This design was run with modified .lib files in place of the original ASAP7 PDK's. Gate delays, capacitances and power were changed (see the excerpt below), so these are not the results of the original ASAP7. The PDK's .lef, .gds and wire RC files are unchanged.

--- config.mk ---
export PLATFORM = asap7
export DESIGN_NAME = lcd_read_ctrl
export DESIGN_NICKNAME = d
export VERILOG_FILES = /design/src/rtl/lcd_read_ctrl.sv
export SDC_FILE = /design/constraint.sdc
export NUM_CORES = 1
export LEC_CHECK = 0
export ABC_CLOCK_PERIOD_IN_PS = 230
export BC_NLDM_LIB_FILES = /design/modified/asap7sc7p5t_AO_RVT_FF_nldm_211120.lib /design/modified/asap7sc7p5t_INVBUF_RVT_FF_nldm_220122.lib /design/modified/asap7sc7p5t_OA_RVT_FF_nldm_211120.lib /design/modified/asap7sc7p5t_SIMPLE_RVT_FF_nldm_211120.lib /design/modified/asap7sc7p5t_SEQ_RVT_FF_nldm_220123.lib
export BUFFER_PORTS_ARGS = -buffer_cell BUFx2_ASAP7_75t_R
export CAP_MARGIN = 30
export CORE_UTILIZATION = 40
export CORNER = BC
export CTS_CLUSTER_SIZE = 10
export DETAILED_ROUTE_END_ITERATION = 7
export PLACE_DENSITY = 0.71
export SLEW_MARGIN = 10
export SYNTH_ARGS = -nofsm -noshare
export SYNTH_HDL_FRONTEND = slang
export SYNTH_SLANG_ARGS = --single-unit
--- constraint.sdc ---
# times in ps, capacitances in fF
create_clock -name clk -period 230 [get_ports clk]
set_input_delay 11.5 -clock clk [delete_from_list [all_inputs] [get_ports clk]]
set_output_delay 11.5 -clock clk [all_outputs]
set_load 10 [all_outputs]
--- src/rtl/lcd_read_ctrl.sv ---
// lcd_read_ctrl: HD44780-style LCD read cycles (BF/AC or data RAM) with optional busy-flag polling.
// Define LCD_READ_AC_EN to add the lcd_bf/lcd_ac outputs holding the last BF/AC read.
module lcd_read_ctrl #(
  parameter int T_AS     = 2,
  parameter int T_EH     = 10,
  parameter int T_EL     = 10,
  parameter int POLL_MAX = 1023
) (
  input  logic       clk,
  input  logic       resetn,
  input  logic       req,
  input  logic       req_rs,
  input  logic       poll,
  output logic       busy,
  output logic       rd_valid,
  output logic [7:0] rd_data,
  output logic       timeout,
  input  logic [7:0] lcd_data_in,
  output logic       lcd_data_oe,
  output logic       lcd_e,
  output logic       lcd_rs,
  output logic       lcd_rw
`ifdef LCD_READ_AC_EN
  ,
  output logic       lcd_bf,
  output logic [6:0] lcd_ac
`endif
);
  typedef enum logic [2:0] {IDLE, SETUP, E_HIGH, E_LOW, DONE} state_t;
  state_t state, nxt;
  logic [7:0]  cnt;
  logic [15:0] pcnt;
  logic        rs_q, poll_q, tdone, bf_poll, again, active, rs_n;
  always_comb begin
    tdone   = cnt == (state == SETUP ? 8'(T_AS - 1) : state == E_HIGH ? 8'(T_EH - 1) : 8'(T_EL - 1));
    bf_poll = poll_q && !rs_q && rd_data[7];
    again   = bf_poll && pcnt < 16'(POLL_MAX);
    nxt     = state;
    case (state)
      IDLE:    nxt = req ? SETUP : IDLE;
      SETUP:   nxt = tdone ? E_HIGH : SETUP;
      E_HIGH:  nxt = tdone ? E_LOW : E_HIGH;
      E_LOW:   nxt = tdone ? (again ? SETUP : DONE) : E_LOW;
      default: nxt = IDLE;
    endcase
    active = nxt == SETUP || nxt == E_HIGH || nxt == E_LOW;
    rs_n   = state == IDLE ? req_rs : rs_q;
  end
  always_ff @(posedge clk or negedge resetn) begin
    if (!resetn) begin
      state       <= IDLE;
      cnt         <= '0;
      pcnt        <= '0;
      rs_q        <= 1'b0;
      poll_q      <= 1'b0;
      busy        <= 1'b0;
      rd_valid    <= 1'b0;
      rd_data     <= 8'h00;
      timeout     <= 1'b0;
      lcd_data_oe <= 1'b1;
      lcd_e       <= 1'b0;
      lcd_rs      <= 1'b0;
      lcd_rw      <= 1'b0;
`ifdef LCD_READ_AC_EN
      lcd_bf      <= 1'b0;
      lcd_ac      <= 7'h00;
`endif
    end else begin
      state <= nxt;
      cnt   <= (nxt != state || state == IDLE) ? 8'd0 : cnt + 8'd1;
      if (state == IDLE && req) begin
        rs_q    <= req_rs;
        poll_q  <= poll;
        pcnt    <= '0;
        timeout <= 1'b0;
      end
      if (state == E_HIGH && tdone) begin
        rd_data <= lcd_data_in;
        pcnt    <= pcnt + 16'd1;
`ifdef LCD_READ_AC_EN
        if (!rs_q) begin
          lcd_bf <= lcd_data_in[7];
          lcd_ac <= lcd_data_in[6:0];
        end
`endif
      end
      // a poll that leaves E_LOW with BF still set has exhausted its read budget
      if (state == E_LOW && tdone && bf_poll && !again) timeout <= 1'b1;
      busy        <= nxt != IDLE;
      rd_valid    <= nxt == DONE;
      lcd_e       <= nxt == E_HIGH;
      lcd_rw      <= active;
      lcd_rs      <= active && rs_n;
      lcd_data_oe <= !active;
    end
  end
endmodule

--- asap7_excerpts/config.mk ---
# From asap7/config.mk (excerpt)
# A value set with ?= is a default, which the design's own settings replace.
export DONT_USE_CELLS          = *x1p*_ASAP7* *xp*_ASAP7*
export DONT_USE_CELLS          += SDF* ICG*
export IO_PLACER_H             ?= M4
export IO_PLACER_V             ?= M5
export PLACE_DENSITY ?= 0.60
export MIN_ROUTING_LAYER       ?= M2
export MIN_CLK_ROUTING_LAYER   ?= M4
export MAX_ROUTING_LAYER       ?= M7
--- asap7_excerpts/tech.lef ---
# From asap7/lef/asap7_tech_1x_201209.lef (excerpt)
LAYER M1
  TYPE ROUTING ;
  DIRECTION VERTICAL ;
  PITCH 0.036 ;
  WIDTH 0.018 ;
END M1
LAYER M2
  TYPE ROUTING ;
  DIRECTION HORIZONTAL ;
  WIDTH 0.018 ;
  PITCH 0.045 0.036 ;
END M2
LAYER M3
  TYPE ROUTING ;
  DIRECTION VERTICAL ;
  PITCH 0.036 ;
  WIDTH 0.018 ;
END M3
LAYER M4
  TYPE ROUTING ;
  DIRECTION HORIZONTAL ;
  PITCH 0.048 ;
  WIDTH 0.024 ;
END M4
LAYER M5
  TYPE ROUTING ;
  DIRECTION VERTICAL ;
  PITCH 0.048 ;
  WIDTH 0.024 ;
END M5
LAYER M6
  TYPE ROUTING ;
  DIRECTION HORIZONTAL ;
  PITCH 0.064 ;
  WIDTH 0.032 ;
END M6
LAYER M7
  TYPE ROUTING ;
  DIRECTION VERTICAL ;
  PITCH 0.064 ;
  WIDTH 0.032 ;
  TYPE ROUTING ;
  DIRECTION VERTICAL ;
END M7
# From asap7/lef/asap7sc7p5t_28_R_1x_220121a.lef (excerpt)
SITE asap7sc7p5t
  CLASS CORE ;
  SIZE 0.054 BY 0.270 ;
END asap7sc7p5t
--- asap7_excerpts/setRC.tcl ---
# From asap7/setRC.tcl (excerpt)
# Resistance in kohm and capacitance in fF, per um of wire. Final timing uses extracted values instead.
set_layer_rc -layer M2 -resistance 4.62311E-02 -capacitance 1.84542E-01
set_layer_rc -layer M3 -resistance 3.63251E-02 -capacitance 1.53955E-01
set_layer_rc -layer M4 -resistance 2.03083E-02 -capacitance 1.89434E-01
set_layer_rc -layer M5 -resistance 1.93005E-02 -capacitance 1.71593E-01
set_layer_rc -layer M6 -resistance 1.18619E-02 -capacitance 1.76146E-01
set_layer_rc -layer M7 -resistance 1.25311E-02 -capacitance 1.47030E-01
set_wire_rc -signal -resistance 3.23151E-02 -capacitance 1.73323E-01
set_wire_rc -clock -resistance 5.13971E-02 -capacitance 1.44549E-01
--- asap7_excerpts/modified/cells.lib ---
/* modified .lib: these are not the original PDK's values */
/* Excerpt of the modified library that the flow read. Cells: for some kinds of gate, the type with
   the most total area after synthesis of run 1. It also covers part of the worst setup path after
   layout of run 1. Some of that path's arcs have their delay table, with only the index points near
   the path's slews and loads. Where several tables fit an arc's edges, the slowest sets its delay;
   tables that set no delay on this path are left out. The other tables are samples, cut to their
   first index points. Units and nominal conditions, the same in each file, are given once. Other
   cells, attributes and tables are omitted. */
/* /design/modified/asap7sc7p5t_AO_RVT_FF_nldm_211120.lib (modified) */
library (asap7sc7p5t_AO_RVT_FF_nldm_211120) {
  delay_model : table_lookup;
  capacitive_load_unit (1,ff);
  leakage_power_unit : "1pW";
  time_unit : "1ps";
  voltage_unit : "1V";
  nom_voltage : 0.77;
  lu_table_template (delay_template_7x7_x1) {
    variable_1 : input_net_transition;
    variable_2 : total_output_net_capacitance;
  }
  power_lut_template (power_template_7x7_x1) {
    variable_1 : input_transition_time;
    variable_2 : total_output_net_capacitance;
  }
  cell (AO21x1_ASAP7_75t_R) {
    area : 0.08748;
    leakage_power () {
      value : 84.4756;
    }
    pin (Y) {
      direction : output;
      function : "(A1 * A2) + (B)";
      max_capacitance : 46.08;
      timing () {
        related_pin : "B";
        timing_sense : positive_unate;
        timing_type : combinational;
        when : "(!A1 * A2)";
        cell_rise (delay_template_7x7_x1) {
          index_1 ("5, 10");
          index_2 ("0.72, 1.44");
          values ( \
            "8.68812, 10.4813", \
            "9.93871, 11.7083" \
          );
        }
      }
      internal_power () {
        related_pin : "B";
        when : "(!A1 * !A2)";
        rise_power (power_template_7x7_x1) {
          index_1 ("5, 10, 20");
          index_2 ("0.72, 1.44");
          values ( \
            "0.205529, 0.215198", \
            "0.19566, 0.203617", \
            "0.189882, 0.197094" \
          );
        }
      }
    }
    pin (A1) {
      direction : input;
      capacitance : 0.427806;
    }
    pin (A2) {
      direction : input;
      capacitance : 0.437579;
    }
    pin (B) {
      direction : input;
      capacitance : 0.437779;
    }
  }
}
/* /design/modified/asap7sc7p5t_INVBUF_RVT_FF_nldm_220122.lib (modified) */
library (asap7sc7p5t_INVBUF_RVT_FF_nldm_211120) {
  lu_table_template (delay_template_7x7_x1) {
    variable_1 : input_net_transition;
    variable_2 : total_output_net_capacitance;
  }
  cell (BUFx12f_ASAP7_75t_R) {
    area : 0.26244;
    leakage_power () {
      value : 667.981;
    }
    pin (Y) {
      direction : output;
      function : "A";
      max_capacitance : 368.64;
      timing () {
        related_pin : "A";
        timing_sense : positive_unate;
        timing_type : combinational;
        cell_rise (delay_template_7x7_x1) {
          index_1 ("5, 10, 20");
          index_2 ("5.76, 11.52");
          values ( \
            "11.6518, 13.4926", \
            "13.1572, 14.9939", \
            "15.6205, 17.4785" \
          );
        }
      }
    }
    pin (A) {
      direction : input;
      capacitance : 2.0814;
    }
  }
  cell (INVx1_ASAP7_75t_R) {
    area : 0.04374;
    leakage_power () {
      value : 31.3116;
    }
    pin (Y) {
      direction : output;
      function : "!A";
      max_capacitance : 46.08;
      timing () {
        related_pin : "A";
        timing_sense : negative_unate;
        timing_type : combinational;
        cell_rise (delay_template_7x7_x1) {
          index_1 ("40, 80");
          index_2 ("0.72, 1.44, 2.88");
          values ( \
            "12.625, 16.771, 23.3704", \
            "16.969, 22.6613, 31.4585" \
          );
        }
      }
    }
    pin (A) {
      direction : input;
      capacitance : 0.615344;
    }
  }
}
/* /design/modified/asap7sc7p5t_OA_RVT_FF_nldm_211120.lib (modified) */
library (asap7sc7p5t_OA_RVT_FF_nldm_211120) {
  lu_table_template (delay_template_7x7_x1) {
    variable_1 : input_net_transition;
    variable_2 : total_output_net_capacitance;
  }
  cell (OAI21x1_ASAP7_75t_R) {
    area : 0.11664;
    leakage_power () {
      value : 111.721;
    }
    pin (Y) {
      direction : output;
      function : "(!A1 * !A2) + (!B)";
      max_capacitance : 46.08;
      timing () {
        related_pin : "A1";
        timing_sense : negative_unate;
        timing_type : combinational;
        cell_rise (delay_template_7x7_x1) {
          index_1 ("5, 10, 20");
          index_2 ("0.72, 1.44, 2.88");
          values ( \
            "5.48935, 6.86883, 9.53784", \
            "6.57325, 7.93109, 10.6083", \
            "8.38217, 10.0616, 12.9294" \
          );
        }
      }
    }
    pin (A1) {
      direction : input;
      capacitance : 1.07811;
    }
    pin (A2) {
      direction : input;
      capacitance : 0.93866;
    }
    pin (B) {
      direction : input;
      capacitance : 1.19963;
    }
  }
}
/* /design/modified/asap7sc7p5t_SIMPLE_RVT_FF_nldm_211120.lib (modified) */
library (asap7sc7p5t_SIMPLE_RVT_FF_nldm_250407) {
  lu_table_template (delay_template_7x7) {
    variable_1 : input_net_transition;
    variable_2 : total_output_net_capacitance;
  }
  power_lut_template (power_template_7x7) {
    variable_1 : input_transition_time;
    variable_2 : total_output_net_capacitance;
  }
  cell (AND3x1_ASAP7_75t_R) {
    area : 0.08748;
    cell_leakage_power : 49.0065;
    leakage_power () {
      value : 49.0065;
    }
    pin (Y) {
      direction : output;
      function : "(A * B * C)";
      max_capacitance : 46.08;
      internal_power () {
        related_pin : "C";
        rise_power (power_template_7x7) {
          index_1 ("5, 10, 20");
          index_2 ("0.72, 1.44, 2.88");
          values ( \
            "0.640961, 0.658367, 0.679372", \
            "0.622061, 0.63928, 0.66035", \
            "0.604526, 0.61579, 0.634559" \
          );
        }
      }
    }
    pin (A) {
      direction : input;
      capacitance : 0.607589;
    }
    pin (B) {
      direction : input;
      capacitance : 0.569576;
    }
    pin (C) {
      direction : input;
      capacitance : 0.600238;
    }
  }
  cell (AND5x1_ASAP7_75t_R) {
    area : 0.11664;
    pin (Y) {
      direction : output;
      function : "(A * B * C * D * E)";
      max_capacitance : 368.64;
      timing () {
        related_pin : "D";
        timing_sense : positive_unate;
        timing_type : combinational;
        cell_rise (delay_template_7x7) {
          index_1 ("5, 10, 20");
          index_2 ("5.76, 11.52");
          values ( \
            "37.3391, 51.1873", \
            "38.0039, 51.8657", \
            "39.1558, 53" \
          );
        }
      }
    }
    pin (A) {
      direction : input;
      capacitance : 0.526176;
    }
    pin (B) {
      direction : input;
      capacitance : 0.484566;
    }
    pin (C) {
      direction : input;
      capacitance : 0.483252;
    }
    pin (D) {
      direction : input;
      capacitance : 0.482953;
    }
    pin (E) {
      direction : input;
      capacitance : 0.521177;
    }
  }
  cell (NAND2x1_ASAP7_75t_R) {
    area : 0.08748;
    cell_leakage_power : 49.6555;
    leakage_power () {
      value : 49.6555;
    }
    pin (Y) {
      direction : output;
      function : "(!A) + (!B)";
      max_capacitance : 46.08;
      timing () {
        related_pin : "A";
        timing_sense : negative_unate;
        timing_type : combinational;
        cell_rise (delay_template_7x7) {
          index_1 ("5, 10, 20");
          index_2 ("0.72, 1.44, 2.88");
          values ( \
            "4.88561, 6.14704, 8.59906", \
            "5.91821, 7.18717, 9.65588", \
            "7.74541, 9.25527, 11.8213" \
          );
        }
      }
    }
    pin (A) {
      direction : input;
      capacitance : 1.08977;
    }
    pin (B) {
      direction : input;
      capacitance : 1.09136;
    }
  }
  cell (NOR2x1_ASAP7_75t_R) {
    area : 0.08748;
    cell_leakage_power : 53.2126;
    leakage_power () {
      value : 53.2126;
    }
    pin (Y) {
      direction : output;
      function : "(!A * !B)";
      max_capacitance : 46.08;
      timing () {
        related_pin : "A";
        timing_sense : negative_unate;
        timing_type : combinational;
        cell_rise (delay_template_7x7) {
          index_1 ("5, 10");
          index_2 ("0.72, 1.44, 2.88");
          values ( \
            "6.6585, 8.51233, 12.1382", \
            "7.85451, 9.76751, 13.4115" \
          );
        }
      }
    }
    pin (A) {
      direction : input;
      capacitance : 1.14391;
    }
    pin (B) {
      direction : input;
      capacitance : 1.1594;
    }
  }
  cell (OR3x1_ASAP7_75t_R) {
    area : 0.08748;
    cell_leakage_power : 92.4645;
    leakage_power () {
      value : 92.4645;
    }
    pin (Y) {
      direction : output;
      function : "(A) + (B) + (C)";
      max_capacitance : 46.08;
      timing () {
        related_pin : "A";
        timing_sense : positive_unate;
        timing_type : combinational;
        cell_rise (delay_template_7x7) {
          index_1 ("5, 10");
          index_2 ("0.72, 1.44, 2.88");
          values ( \
            "7.98842, 9.65288, 12.7726", \
            "9.11376, 10.7803, 13.9061" \
          );
        }
      }
    }
    pin (A) {
      direction : input;
      capacitance : 0.62101;
    }
    pin (B) {
      direction : input;
      capacitance : 0.582528;
    }
    pin (C) {
      direction : input;
      capacitance : 0.613955;
    }
  }
  cell (TIEHIx1_ASAP7_75t_R) {
    area : 0.04374;
    cell_leakage_power : 1.04646;
    leakage_power () {
      value : 1.04646;
    }
    pin (H) {
      direction : output;
      function : "1";
    }
  }
  cell (XOR2x2_ASAP7_75t_R) {
    area : 0.16038;
    cell_leakage_power : 167.183;
    leakage_power () {
      value : 167.183;
    }
    pin (Y) {
      direction : output;
      function : "(A * !B) + (!A * B)";
      max_capacitance : 92.16;
      timing () {
        related_pin : "A";
        timing_sense : non_unate;
        timing_type : combinational;
        cell_rise (delay_template_7x7) {
          index_1 ("5, 10");
          index_2 ("1.44, 2.88");
          values ( \
            "24.175, 26.8806", \
            "25.7107, 28.4206" \
          );
        }
      }
    }
    pin (A) {
      direction : input;
      capacitance : 0.926118;
    }
    pin (B) {
      direction : input;
      capacitance : 1.00602;
    }
  }
}
/* /design/modified/asap7sc7p5t_SEQ_RVT_FF_nldm_220123.lib (modified) */
library (asap7sc7p5t_SEQ_RVT_FF_nldm_220123) {
  lu_table_template (delay_template_7x7) {
    variable_1 : input_net_transition;
    variable_2 : total_output_net_capacitance;
  }
  power_lut_template (passive_power_template_7x1) {
    variable_1 : input_transition_time;
  }
  cell (DFFASRHQNx1_ASAP7_75t_R) {
    area : 0.37908;
    leakage_power () {
      value : 217.365;
    }
    pin (QN) {
      direction : output;
      function : "IQN";
      max_capacitance : 46.08;
      timing () {
        related_pin : "CLK";
        timing_sense : non_unate;
        timing_type : rising_edge;
        cell_fall (delay_template_7x7) {
          index_1 ("20, 40");
          index_2 ("5.76, 11.52");
          values ( \
            "51.6205, 64.8231", \
            "55.1441, 68.3548" \
          );
        }
      }
    }
    pin (CLK) {
      direction : input;
      capacitance : 0.442774;
      internal_power () {
        when : "(!D * !RESETN * !SETN * !QN)";
        rise_power (passive_power_template_7x1) {
          index_1 ("5, 10");
          values ( \
            "0.40809, 0.402185" \
          );
        }
      }
    }
    pin (D) {
      direction : input;
      capacitance : 0.548618;
    }
    pin (RESETN) {
      direction : input;
      capacitance : 0.70656;
    }
    pin (SETN) {
      direction : input;
      capacitance : 1.02472;
    }
    ff (IQN,IQNN) {
      clear : "!SETN";
      clocked_on : "CLK";
      next_state : "!D";
      preset : "!RESETN";
    }
  }
}
(results with the modified .lib)
The excerpt's cells in the synthesized netlist of run 1

Instances and area:

| library cell     | number | area of all instances (um^2) |
|---|---|---|
| DFFASRHQNx1      | 43     | 16.300 |
| AO21x1           | 27     | 2.362 |
| AND3x1           | 21     | 1.837 |
| INVx1            | 33     | 1.443 |
| OR3x1            | 14     | 1.225 |
| OAI21x1          | 10     | 1.166 |
| NAND2x1          | 12     | 1.050 |
| BUFx12f          | 2      | 0.525 |
| NOR2x1           | 6      | 0.525 |
| XOR2x2           | 2      | 0.321 |
| AND5x1           | 2      | 0.233 |
| TIEHIx1          | 1      | 0.044 |
| other types (19) | 63     | 6.648 |
| total            | 236    | 33.680 |

Cell delays on the worst setup path of the routed design of run 1

Extracted parasitics: loads include the wires, and delays are computed at the effective capacitance, not at the whole load.

Path kind: register -> register
Launch clock arrival: 38.4 ps

Arcs:

| library cell | arc       | edge in and out | input wire delay (ps) | input slew (ps) | load capacitance (fF) | arc delay (ps) | output arrival (ps) |
|---|---|---|---|---|---|---|---|
| DFFASRHQNx1  | CLK -> QN | rise -> fall    | 0.0                   | 27.2            | 7.04                  | 55.2           | 93.6 |
| INVx1        | A -> Y    | fall -> rise    | 1.2                   | 41.9            | 2.48                  | 21.8           | 116.5 |
| AND4x1       | C -> Y    | rise -> rise    | 0.1                   | 27.3            | 9.84                  | 43.5           | 160.1 |
| AND2x2       | B -> Y    | rise -> rise    | 1.3                   | 59.0            | 1.91                  | 21.9           | 183.4 |
| AND5x1       | D -> Y    | rise -> rise    | 0.1                   | 9.6             | 0.53                  | 25.4           | 208.8 |
| AO21x1       | B -> Y    | rise -> rise    | 0.0                   | 9.8             | 0.58                  | 9.5            | 218.4 |

Data arrival time: 218.5 ps
Data required time: 258.2 ps
Setup slack: 39.7 ps

(results with the modified .lib)
==> results of run 1 <==
==> cell families (layout without fill, tap and decap cells) <==
group                     after synthesis  after routing
buffers and inverters                  46             89
and+or+nand+nor                        87             87
xor gates and xnor gates                3              3
DFF                                    43             43
AOI/OAI and AO/OA                      56             56
other                                   1             43
==> final timing paths <==
| check | slack, ps | startpoint | cells after the start | endpoint |
|---|---|---|---|---|
| setup / recovery | 40 | state[1] | 5 | pcnt[15] |
| hold / removal | -1 | resetn | 1 | cnt[2] |
| setup reg to reg | 40 | state[1] | 5 | pcnt[15] |
| hold reg to reg | 31 | timeout | 1 | timeout |
| max in group asynchronous | 190 | resetn | 1 | lcd_data_oe |
| min in group clk | -0.7 | lcd_data_in[7] | 4 | rd_data[7] |
==> Yosys cell counts <==
library cell and count:
DFFASRHQNx1 43, INVx1 33, AO21x1 27, AND3x1 21
OR3x1 14, NAND2x1 12, OAI21x1 10, OA21x2 9
AND2x2 8, AND4x1 8, OR4x1 7, BUFx2 6
NOR2x1 6, OR2x2 5, BUFx3 3, AND5x1 2
AOI21x1 2, AOI22x1 2, BUFx12f 2, BUFx6f 2
NAND3x1 2, OA211x2 2, XOR2x2 2, AND4x2 1
AO21x2 1, AO221x1 1, AOI221x1 1, OAI22x1 1
OR2x4 1, TIEHIx1 1, XNOR2x2 1
==> layer usage <==
metal / up-vias / GRT usage / part of all wire / wire length [um]
M4: 21 / 0.0153 / 0.076 / 43
M2: 1277 / 0.131 / 0.40 / 224
M3: 113 / 0.115 / 0.49 / 280
M7: - / 0 / 0 / 0
M5: 0 / 0.0196 / 0.030 / 17
M6: 0 / 0 / 0 / 0
M1: 925 / - / - / -
==> worst max-delay path, cell delays in order (launching register included) <==
cell and delay [ps]:
DFFASRHQNx1 55, INVx1 22, AND4x1 43, AND2x2 22, AND5x1 25, AO21x1 10
==> power groups by stage <==
stage                     Sequential, W  Clock (W)  Combinational [W]
after floorplan                0.000456          0           0.000674
after CTS                      0.000479   0.000152           0.000684
after global routing           0.000485   0.000158           0.000707
final                          0.000478   0.000149           0.000684
after global placement         0.000488          0           0.000672
after detailed placement       0.000488          0           0.000675
==> through the flow <==
stage           util  instances  instance area (um^2)  total power, W  setup WS, ps
6_report       0.492        387                  40.0         0.00131          39.7
3_3_place_gp   0.468        360                  38.1         0.00116          48.7
5_1_grt        0.492        387                  40.0         0.00135          33.2
3_5_place_dp   0.468        360                  38.1         0.00116          44.7
2_1_floorplan      -        278                  35.5         0.00113          65.7
4_1_cts        0.487        381                  39.6         0.00131          41.5
==> flip-flops by register name, summed over array words and instances, names as in the netlist <==
| signal | count |
|---|---|
| poll_q | 1 |
| lcd_e | 1 |
| state | 2 |
| rd_data | 8 |
| rd_valid | 1 |
| busy | 1 |
| rs_q | 1 |
| lcd_rw | 1 |
| lcd_data_oe | 1 |
| pcnt | 16 |
| timeout | 1 |
| lcd_rs | 1 |
| cnt | 8 |
==> cell type report <==
type,instances,area (um^2),area share
Sequential cell,43,16.3,0.407
Multi-Input combinational cell,146,14.4,0.359
Timing Repair Buffer,48,3.53,0.0881
Tap cell,66,1.92,0.0481
Tie cell,43,1.88,0.0470
Inverter,33,1.44,0.0361
Clock buffer,6,0.437,0.0109
Clock inverter,2,0.146,0.00364
==> results_tabular.tex, run 1 <==
\begin{tabular}{lr}
\hline
Metric & Value \\
\hline
\multicolumn{2}{l}{\textbf{Power}} \\
\quad Switching share of power & 0.381 \\
\quad Internal Power & 0.000812 W \\
\quad Maximum vdd ir drop & 9.25 mV \\
\quad Power per unit of standard cell area & 32800 nW/um\^{}2 \\
\quad Gate power share & 0.522 \\
\quad Net switching power & 0.000499 W \\
\quad Fraction of power consumed by sequential logic & 0.364 \\
\quad Leakage & 19.6 nW \\
\quad Fraction of power consumed by the clock network & 0.114 \\
\multicolumn{2}{l}{\textbf{Yosys}} \\
\quad Arithmetic-cell share of the synthesized area counting full adders, half adders and majority gates & 0 \\
\quad Avg Inst Size Synth & 0.143 um\^{}2 \\
\quad Portion of synthesized cell area occupied by the leading cell type & 0.484 \\
\quad Seq/Total Area, Yosys & 0.484 \\
\quad Largest family of logic cells by synthesized area & simple AND/OR/NAND/NOR gates \\
\quad Post-synthesis compound-gate area fraction & 0.172 \\
\quad Synth cell types & 31 \\
\quad Cell area after synthesis & 33.7 um\^{}2 \\
\quad Area fraction in and, or, nand and nor cells after synthesis & 0.240 \\
\quad Synth area leaders & DFFASRHQNx1, AO21x1, AND3x1 \\
\quad Yosys warns & 1 \\
\quad Number of standard cells after synthesis & 236 \\
\quad Flip-flop and latch count after synthesis & 43 \\
\quad Xor and xnor area share after synthesis & 0.0143 \\
\quad Yosys top cell by area & DFFASRHQNx1 \\
\multicolumn{2}{l}{\textbf{Global route}} \\
\quad Via count of the first global-routing pass & 2163 \\
\quad GRT Overall Usage & 0.0574 \\
\quad Total global routing overflow & 0 \\
\quad Maximum number of pins on one net before global-route repair & 44 \\
\quad Global-route wire length before repair & 943 um \\
\multicolumn{2}{l}{\textbf{Routing}} \\
\quad Detailed router's first-iteration violation count & 71 \\
\quad Total wire length & 566 um \\
\quad Via Count & 2336 \\
\quad Number of detailed-routing iterations run before antenna repair & 3 \\
\quad Routed via count divided by cell count & 6.04 \\
\quad Number of nets with antenna violations after detailed routing & 0 \\
\quad DRC violations left & 0 \\
\quad Routed WL per cell & 1.46 um \\
\multicolumn{2}{l}{\textbf{Setup path}} \\
\quad Crit start category & flip-flop \\
\quad Capturing element type of the critical path & flip-flop \\
\quad Data required time at the worst endpoint & 258 ps \\
\quad Data arrival time at the worst-slack endpoint & 218 ps \\
\quad Worst Path Class, Setup & flip-flop to flip-flop \\
\quad Maximum net fanout on the critical path & 12 \\
\multicolumn{2}{l}{\textbf{STA}} \\
\quad Setup repair after global routing missed its margin & no \\
\quad Highest clock rate & 5260 MHz \\
\quad Final min period & 190 ps \\
\quad Normalized max-slew margin & 0.612 \\
\quad Worst clock skew on the final layout & 4.13 ps \\
\quad Slew at the pin with the worst max-slew slack & 124 ps \\
\quad Setup violators final & 0 \\
\quad Summed negative setup slack over all endpoints & 0 ps \\
\quad Worst hold slack across all endpoints & -1.49 ps \\
\quad Count of final max-slew check failures & 0 \\
\quad Number of hold violations in the final report & 10 \\
\quad Share of the cycle needed by the critical path after routing & 0.827 \\
\multicolumn{2}{l}{\textbf{Clocking}} \\
\quad Clock-pin slew of the registers on the worst-case setup and hold paths & 27 ps \\
\quad Count of hold buffers inserted by post-cts repair & 13 \\
\quad Buffers inserted during post-CTS setup optimization & 0 \\
\quad CTS tree & done \\
\quad Worst-case clock buffer depth & 2 \\
\quad Master cell of the clock root buffer & BUFx2 \\
\quad Resized cells post-CTS & 0 \\
\quad Total CTS buffers & 5 \\
\quad Clock H-tree levels & 2 \\
\quad Worst-skew pair later-pin latency & 39 ps \\
\quad CTS sink count & 43 \\
\multicolumn{2}{l}{\textbf{Die}} \\
\quad Initial Util & 0.414 \\
\quad Cell Rows & 33 \\
\quad Die span in x & 11.2 um \\
\quad I/O Pins & 28 \\
\quad Core Region & 81.3 um\^{}2 \\
\quad Area of the die & 125 um\^{}2 \\
\quad Die Span Y & 11.2 um \\
\multicolumn{2}{l}{\textbf{Layout}} \\
\quad Layout area overhead & 18.9\% \\
\quad Commonest cells after routing, fill and taps aside & BUFx2, DFFASRHQNx1, TIEHIx1, INVx1, AO21x1 \\
\quad Filler cells & 437 \\
\quad Final antenna diode count & 0 \\
\quad Most common cell after layout, fill and taps aside & BUFx2 \\
\quad Proportion of layout cells with a drive suffix above 1 & 0.268 \\
\quad Final net count & 333 \\
\multicolumn{2}{l}{\textbf{Placed design}} \\
\quad Global placement routability congestion & 0.578 \\
\quad Post-DP HPWL & 395 um \\
\quad Port Buffer Count & 27 \\
\multicolumn{2}{l}{\textbf{Worst hold path}} \\
\quad Path class of the lowest-slack min-delay path & primary input to asynchronous set/reset pin \\
\multicolumn{2}{l}{\textbf{Run}} \\
\quad Max-capacitance violation count & 0 \\
\multicolumn{2}{l}{\textbf{Outcome}} \\
\quad Violated checks & negative hold slack \\
\quad Result of the run & finished, violations left \\
\hline
\end{tabular}
Note: power is estimated with default switching activity, not from simulation.
==> run 2, diff against run 1 <==
ABC_CLOCK_PERIOD_IN_PS = 195   (was 230)
clock period = 195 ps   (was 230 ps; I/O delays follow)
(results with the modified .lib)
==> run 2 against run 1 <==
  * The run now ends clean
  * Worst setup slack worse by 23 ps
  * Clock power is 18% higher
  * Global-route usage is 0.41 points higher
  * Critical endpoint is now lcd_e
  * Highest routed layer unchanged
  * Register-to-register slack worse by 23 ps
  * Design area is 2.2% higher
==> results_tabular.tex, run 2 (same netlist as run 1, synthesis figures left out) <==
\begin{tabular}{lr}
\hline
Metric & Value \\
\hline
\multicolumn{2}{l}{\textbf{Die}} \\
\quad Initial Util & 0.414 (unchanged) \\
\quad Cell Rows & 33 (unchanged) \\
\quad Area of the die & 125 um\^{}2 (unchanged) \\
\quad I/O Pins & 28 (unchanged) \\
\quad Core Region & 81.3 um\^{}2 (unchanged) \\
\quad Die Span Y & 11.2 um (unchanged) \\
\quad Die span in x & 11.2 um (unchanged) \\
\multicolumn{2}{l}{\textbf{Setup path}} \\
\quad Reg2reg setup slack & 16 ps (-23 ps) \\
\quad Crit start category & flip-flop \\
\quad Largest stage delay, worst path & 47 ps (-8 ps) \\
\quad Cell repeated most along the worst path & OR4x1 \\
\quad Crit Reg-Reg Endpoint & lcd\_e \\
\quad Cell Chain, Critical Path & OR4x1, OR4x1, AND5x1, OAI21x1, AND3x1 \\
\quad Count of cells along the worst register-to-register path & 5 (unchanged) \\
\quad Maximum net fanout on the critical path & 7 (-5) \\
\quad Data required time at the worst endpoint & 223 ps (-36 ps) \\
\quad Capturing element type of the critical path & flip-flop \\
\quad Startpoint of the most critical register-to-register path & pcnt[1] \\
\quad Timing startpoint of the critical path & pcnt[1] \\
\quad Worst Path Class, Setup & flip-flop to flip-flop \\
\quad Critical path's slowest cell & DFFASRHQNx1 \\
\quad Number of buffer and inverter stages on the critical path & 0 (-1) \\
\quad Data arrival time at the worst-slack endpoint & 206 ps (-12 ps) \\
\quad Crit path max-delay family & simple AND/OR/NAND/NOR gates \\
\multicolumn{2}{l}{\textbf{Clocking}} \\
\quad Clock-pin slew of the registers on the worst-case setup and hold paths & 27 ps (about the same) \\
\quad CTS tree & done \\
\quad Master cell of the clock root buffer & BUFx2 \\
\quad Clock H-tree levels & 2 (unchanged) \\
\quad Worst-skew pair later-pin latency & 38 ps (about the same) \\
\quad Worst-case clock buffer depth & 2 (unchanged) \\
\quad Buffers inserted during post-CTS setup optimization & 0 (unchanged) \\
\quad Total CTS buffers & 5 (unchanged) \\
\quad CTS sink count & 43 (unchanged) \\
\quad Resized cells post-CTS & 0 (unchanged) \\
\multicolumn{2}{l}{\textbf{Worst hold path}} \\
\quad Instance count along the most critical hold path & 4 \\
\quad Path class of the lowest-slack min-delay path & primary input to flip-flop \\
\quad Hold path start & req\_rs \\
\quad Worst Hold Endpoint & rs\_q \\
\multicolumn{2}{l}{\textbf{Global route}} \\
\quad Maximum number of pins on one net before global-route repair & 24 (-45\%) \\
\quad Total global routing overflow & 0 (unchanged) \\
\quad GRT Overall Usage & 0.0615 (+0.00406) \\
\quad Via count of the first global-routing pass & 2268 (+4.9\%) \\
\quad Global-route wire length before repair & 1.01 mm (+6.8\%) \\
\multicolumn{2}{l}{\textbf{STA}} \\
\quad Final critical-path setup slack & 16.5 ps (-23.3 ps) \\
\quad Share of the cycle needed by the critical path after routing & 0.916 (+0.0884) \\
\quad Count of final max-slew check failures & 0 (unchanged) \\
\quad Setup violators final & 0 (unchanged) \\
\quad Highest clock rate & 5600 MHz (+6.6\%) \\
\quad Setup repair after global routing missed its margin & no \\
\quad Worst hold slack across all endpoints & 4.12 ps (+5.60 ps) \\
\quad Summed negative setup slack over all endpoints & 0 ps (unchanged) \\
\quad Final min period & 179 ps (-11.7 ps) \\
\quad Slew at the pin with the worst max-slew slack & 74.1 ps (-50.1 ps) \\
\quad Worst clock skew on the final layout & 3.80 ps (-0.335 ps) \\
\quad Normalized max-slew margin & 0.769 (+0.157) \\
\quad Number of hold violations in the final report & 0 (-10) \\
\multicolumn{2}{l}{\textbf{Layout}} \\
\quad Biggest registers after layout & pcnt: 16 flops, cnt: 8 flops, rd\_data: 8 flops \\
\quad Cell area after layout & 40.9 um\^{}2 (+2.2\%) \\
\quad Register bank with the most flops & pcnt \\
\quad Filler cells & 419 (-4.1\%) \\
\quad Commonest cells after routing, fill and taps aside & BUFx2, DFFASRHQNx1, TIEHIx1, INVx1, AO21x1 \\
\quad Sequential standard cell area & 16.3 um\^{}2 (unchanged) \\
\quad Final net count & 344 (+3.3\%) \\
\quad Layout area overhead & 21.5\% \\
\quad Most common cell after layout, fill and taps aside & BUFx2 \\
\quad Flip-flop count of the largest register after layout & 16 (unchanged) \\
\quad Proportion of layout cells with a drive suffix above 1 & 0.292 (+0.0243) \\
\quad Multi-input combinational cell area & 14.4 um\^{}2 (unchanged) \\
\quad Final antenna diode count & 0 (unchanged) \\
\multicolumn{2}{l}{\textbf{Power}} \\
\quad Maximum vdd ir drop & 10.2 mV (+10\%) \\
\quad Leakage & 20.6 nW (+4.9\%) \\
\quad Power per unit of standard cell area & 38800 nW/um\^{}2 (+18\%) \\
\multicolumn{2}{l}{\textbf{Routing}} \\
\quad Routed via count divided by cell count & 6.00 (-0.56\%) \\
\quad Detailed router's first-iteration violation count & 62 (-13\%) \\
\quad Number of nets with antenna violations after detailed routing & 0 (unchanged) \\
\quad DRC violations left & 0 (unchanged) \\
\quad Total wire length & 587 um (+3.7\%) \\
\quad Routed WL per cell & 1.47 um (+0.84\%) \\
\quad Number of detailed-routing iterations run before antenna repair & 4 (+1) \\
\quad Via Count & 2389 (+2.3\%) \\
\multicolumn{2}{l}{\textbf{Placed design}} \\
\quad Port Buffer Count & 27 (unchanged) \\
\quad Global placement routability congestion & 0.579 (+0.26\%) \\
\quad Post-DP HPWL & 416 um (+5.3\%) \\
\quad Post-place instance area & 38.6 um\^{}2 (+1.4\%) \\
\quad Worst Setup Slack post-DPL & 21.6 ps (-23.1 ps) \\
\multicolumn{2}{l}{\textbf{Run}} \\
\quad Max-capacitance violation count & 0 (unchanged) \\
\multicolumn{2}{l}{\textbf{Outcome}} \\
\quad Result of the run & completed \\
\hline
\end{tabular}
## run 2: changes by cell type in the layout (fill, tap and decap cells not counted)
cell / change
INVx2: -1
INVx4: -1
BUFx3: +6
BUFx2: +5
INVx3: +2
## run 2: worst register-to-register path, stage delays in order, from the launching register on
cell and delay (ps):
DFFASRHQNx1 47, OR4x1 31, OR4x1 34, AND5x1 25, OAI21x1 14, AND3x1 18
## run 2: stage by stage
stage | instances | util | power (W)
4_1_cts | 397 | 0.502 | 0.00159
3_3_place_gp | 366 | 0.475 | 0.00140
2_1_floorplan | 278 | - | 0.00133
3_5_place_dp | 366 | 0.475 | 0.00141
5_1_grt | 398 | 0.503 | 0.00164
6_report | 398 | 0.503 | 0.00159
## run 2: cell type report
type | count | share of cell area
clock buffer | 6 | 0.0107
clock inverter | 2 | 0.00356
inverter | 33 | 0.0353
multi-input combinational | 146 | 0.351
sequential | 43 | 0.398
tap | 66 | 0.0470
tie | 43 | 0.0460
timing repair buffer | 59 | 0.108
## run 2: what timing repair did
item	in CTS	in global routing
hold buffers	23	1
endpoints found under the hold margin	41	1
setup endpoints to repair	0	0
## run 2: routing by layer
layer	wire length, um	up-vias	global-route usage
M1	-	947	-
M2	221	1299	0.132
M3	296	123	0.128
M4	50	20	0.0169
M5	19	0	0.0229
M6	0	0	0
M7	0	-	0
## run 2: worst max-delay path by stage
| stage | slack, ps | to | cells past startpoint |
|---|---|---|---|
| after global placement | 23 | lcd_e | 5 |
| final | 16 | lcd_e | 5 |
| after CTS | 18 | lcd_e | 5 |
| after global routing | 11 | lcd_e | 5 |
| after detailed placement | 22 | lcd_e | 5 |
| after floorplan | 31 | lcd_e | 5 |
## run 2: power breakdown
group	total (W)	leakage [nW]	internal (W)	switching (W)
registers	0.000553	5.31	0.000483	0.0000705
clock network	0.000176	0.428	0.0000758	0.0000997
logic	0.000858	14.9	0.000434	0.000424
==> run 3, diff against run 2 <==
CORE_MARGIN = 0.75   (was unset)
(results with the modified .lib)
==> run 3 against run 2 <==
  * The run now ends with negative hold slack unresolved
  * Worst setup slack better by 1.0 ps
  * Non-clock buffer count down 1
  * Clock skew up 0.88 ps
  * Critical path depth unchanged
  * Critical path type unchanged
==> results_tabular.tex, run 3 (same netlist as run 1, synthesis figures left out) <==
\begin{tabular}{lr}
\hline
Metric & Value \\
\hline
\multicolumn{2}{l}{\textbf{Clocking}} \\
\quad Clock H-tree levels & 2 (unchanged) \\
\quad Worst-case clock buffer depth & 2 (unchanged) \\
\quad CTS tree & done \\
\quad Master cell of the clock root buffer & BUFx2 \\
\quad CTS sink count & 43 (unchanged) \\
\quad Total CTS buffers & 5 (unchanged) \\
\quad Clock-pin slew of the registers on the worst-case setup and hold paths & 29 ps (+2 ps) \\
\quad Worst-skew pair later-pin latency & 40 ps (+2 ps) \\
\quad Resized cells post-CTS & 0 (unchanged) \\
\multicolumn{2}{l}{\textbf{Routing}} \\
\quad M3 WL post-DR & 282 um (-4.7\%) \\
\quad Number of detailed-routing iterations run before antenna repair & 3 (-1) \\
\quad Wire length the detailed router placed on M2 & 217 um (-1.8\%) \\
\quad Via Count & 2419 (+1.3\%) \\
\quad Routed WL per cell & 1.42 um (-3.5\%) \\
\quad Total wire length & 565 um (-3.7\%) \\
\quad Number of nets with antenna violations after detailed routing & 0 (unchanged) \\
\quad Detailed router's first-iteration violation count & 83 (+34\%) \\
\quad Routed via count divided by cell count & 6.09 (+1.5\%) \\
\quad M4 wire len & 47 um (-6.0\%) \\
\quad DRC violations left & 0 (unchanged) \\
\multicolumn{2}{l}{\textbf{Worst hold path}} \\
\quad Path class of the lowest-slack min-delay path & primary input to asynchronous set/reset pin \\
\multicolumn{2}{l}{\textbf{Global route}} \\
\quad GRT Overall Usage & 0.0636 (+0.00207) \\
\quad Global-route wire length before repair & 946 um (-6.1\%) \\
\quad Total global routing overflow & 0 (unchanged) \\
\quad Via count of the first global-routing pass & 2211 (-2.5\%) \\
\quad Maximum number of pins on one net before global-route repair & 37 (+54\%) \\
\multicolumn{2}{l}{\textbf{Layout}} \\
\quad Non-filler instance count after layout & 397 (-0.25\%) \\
\quad Proportion of layout cells with a drive suffix above 1 & 0.290 (-0.00214) \\
\quad Flip-flop count of the largest register after layout & 16 (unchanged) \\
\quad Most common cell after layout, fill and taps aside & BUFx2 \\
\quad Biggest registers after layout & pcnt: 16 flops, cnt: 8 flops, rd\_data: 8 flops \\
\quad Register bank with the most flops & pcnt \\
\quad Commonest cells after routing, fill and taps aside & BUFx2, DFFASRHQNx1, TIEHIx1, INVx1, AO21x1 \\
\quad Layout area overhead & 21.5\% (about the same) \\
\quad Final net count & 343 (-0.29\%) \\
\quad Final antenna diode count & 0 (unchanged) \\
\multicolumn{2}{l}{\textbf{STA}} \\
\quad Final min period & 178 ps (-1.03 ps) \\
\quad Final critical-path setup slack & 17.5 ps (+1.03 ps) \\
\quad Number of hold violations in the final report & 1 (+1) \\
\quad Slew at the pin with the worst max-slew slack & 109 ps (+34.5 ps) \\
\quad Worst clock skew on the final layout & 4.68 ps (+0.879 ps) \\
\quad Summed negative setup slack over all endpoints & 0 ps (unchanged) \\
\quad Count of final max-slew check failures & 0 (unchanged) \\
\quad Share of the cycle needed by the critical path after routing & 0.910 (-0.00527) \\
\quad Worst hold slack across all endpoints & -0.735 ps (-4.85 ps) \\
\quad Highest clock rate & 5630 MHz (+0.58\%) \\
\quad Setup repair after global routing missed its margin & no \\
\quad Normalized max-slew margin & 0.661 (-0.108) \\
\quad Setup violators final & 0 (unchanged) \\
\multicolumn{2}{l}{\textbf{Placed design}} \\
\quad Worst Setup Slack post-DPL & 23.8 ps (+2.24 ps) \\
\quad Port Buffer Count & 27 (unchanged) \\
\quad Post-DP HPWL & 414 um (-0.48\%) \\
\quad Cells after DPL & 366 (unchanged) \\
\quad Global placement routability congestion & 0.570 (-1.6\%) \\
\multicolumn{2}{l}{\textbf{Run}} \\
\quad Max-capacitance violation count & 0 (unchanged) \\
\multicolumn{2}{l}{\textbf{Setup path}} \\
\quad Worst Path Class, Setup & flip-flop to flip-flop \\
\quad Capturing element type of the critical path & flip-flop \\
\quad Maximum net fanout on the critical path & 7 (unchanged) \\
\quad Data arrival time at the worst-slack endpoint & 205 ps (about the same) \\
\quad Crit start category & flip-flop \\
\quad Data required time at the worst endpoint & 223 ps (about the same) \\
\multicolumn{2}{l}{\textbf{Power}} \\
\quad Power per unit of standard cell area & 38900 nW/um\^{}2 (+0.24\%) \\
\quad Leakage & 20.6 nW (about the same) \\
\quad Overall power consumption & 0.00159 W (+0.20\%) \\
\quad Maximum vdd ir drop & 10.9 mV (+6.3\%) \\
\multicolumn{2}{l}{\textbf{Die}} \\
\quad I/O Pins & 28 (unchanged) \\
\quad Area of the die & 114 um\^{}2 (-8.7\%) \\
\quad Initial Util & 0.414 (unchanged) \\
\quad Core Region & 81.3 um\^{}2 (unchanged) \\
\quad Die Span Y & 10.7 um (-4.5\%) \\
\quad Cell Rows & 33 (unchanged) \\
\quad Die span in x & 10.7 um (-4.5\%) \\
\multicolumn{2}{l}{\textbf{Outcome}} \\
\quad Violated checks & negative hold slack \\
\quad Result of the run & finished, violations left \\
\hline
\end{tabular}
run 3: repair_timing:
item                                   in CTS  in global routing
setup buffers                               0                  0
endpoints found under the hold margin      46                  1
hold buffers                               22                  1
run 3: per-stage QoR:
step / utilization / instance area, um^2
final: 0.503 / 40.9
after global routing: 0.503 / 40.9
after CTS: 0.502 / 40.8
after detailed placement: 0.475 / 38.6
after global placement: 0.475 / 38.6
after floorplan: - / 35.5
run 3: path summary, 6_finish.rpt:
kind | cells past startpoint | startpoint | slack [ps] | to
min in group clk | 4 | req | 4 | pcnt[7]
worst min-delay path | 2 | resetn | -0.7 | cnt[4]
worst max register to register | 5 | pcnt[1] | 17 | lcd_e
worst min register to register | 1 | timeout | 31 | timeout
max in group asynchronous | 3 | resetn | 144 | cnt[0]
worst max-delay path | 5 | pcnt[1] | 17 | lcd_e
run 3: cell type report:
cell class | count | area (um^2)
repair buffers | 58 | 4.34
tie cells | 43 | 1.88
multi-input cells | 146 | 14.4
flip-flops and latches | 43 | 16.3
clock inverters | 3 | 0.277
clock buffers | 5 | 0.365
inverters | 33 | 1.44
fillers | 432 | 40.4
well taps | 66 | 1.92
run 3: critical path: stages (launching register included):
cell	delay [ps]
DFFASRHQNx1	48
OR4x1	31
OR4x1	33
AND5x1	22
OAI21x1	13
AND3x1	17
run 3: power by group:
group / total, W / switching, W / internal [W]
Sequential: 0.000549 / 0.0000664 / 0.000483
Clock: 0.000182 / 0.000111 / 0.0000712
Combinational: 0.000859 / 0.000425 / 0.000434
run 3: metal layers:
metal	part of all wire	track usage	up-vias
M1	-	-	945
M2	0.38	0.144	1338
M3	0.50	0.128	116
M4	0.083	0.0188	20
M5	0.028	0.0199	0
M6	0	0	0
M7	0	0	-
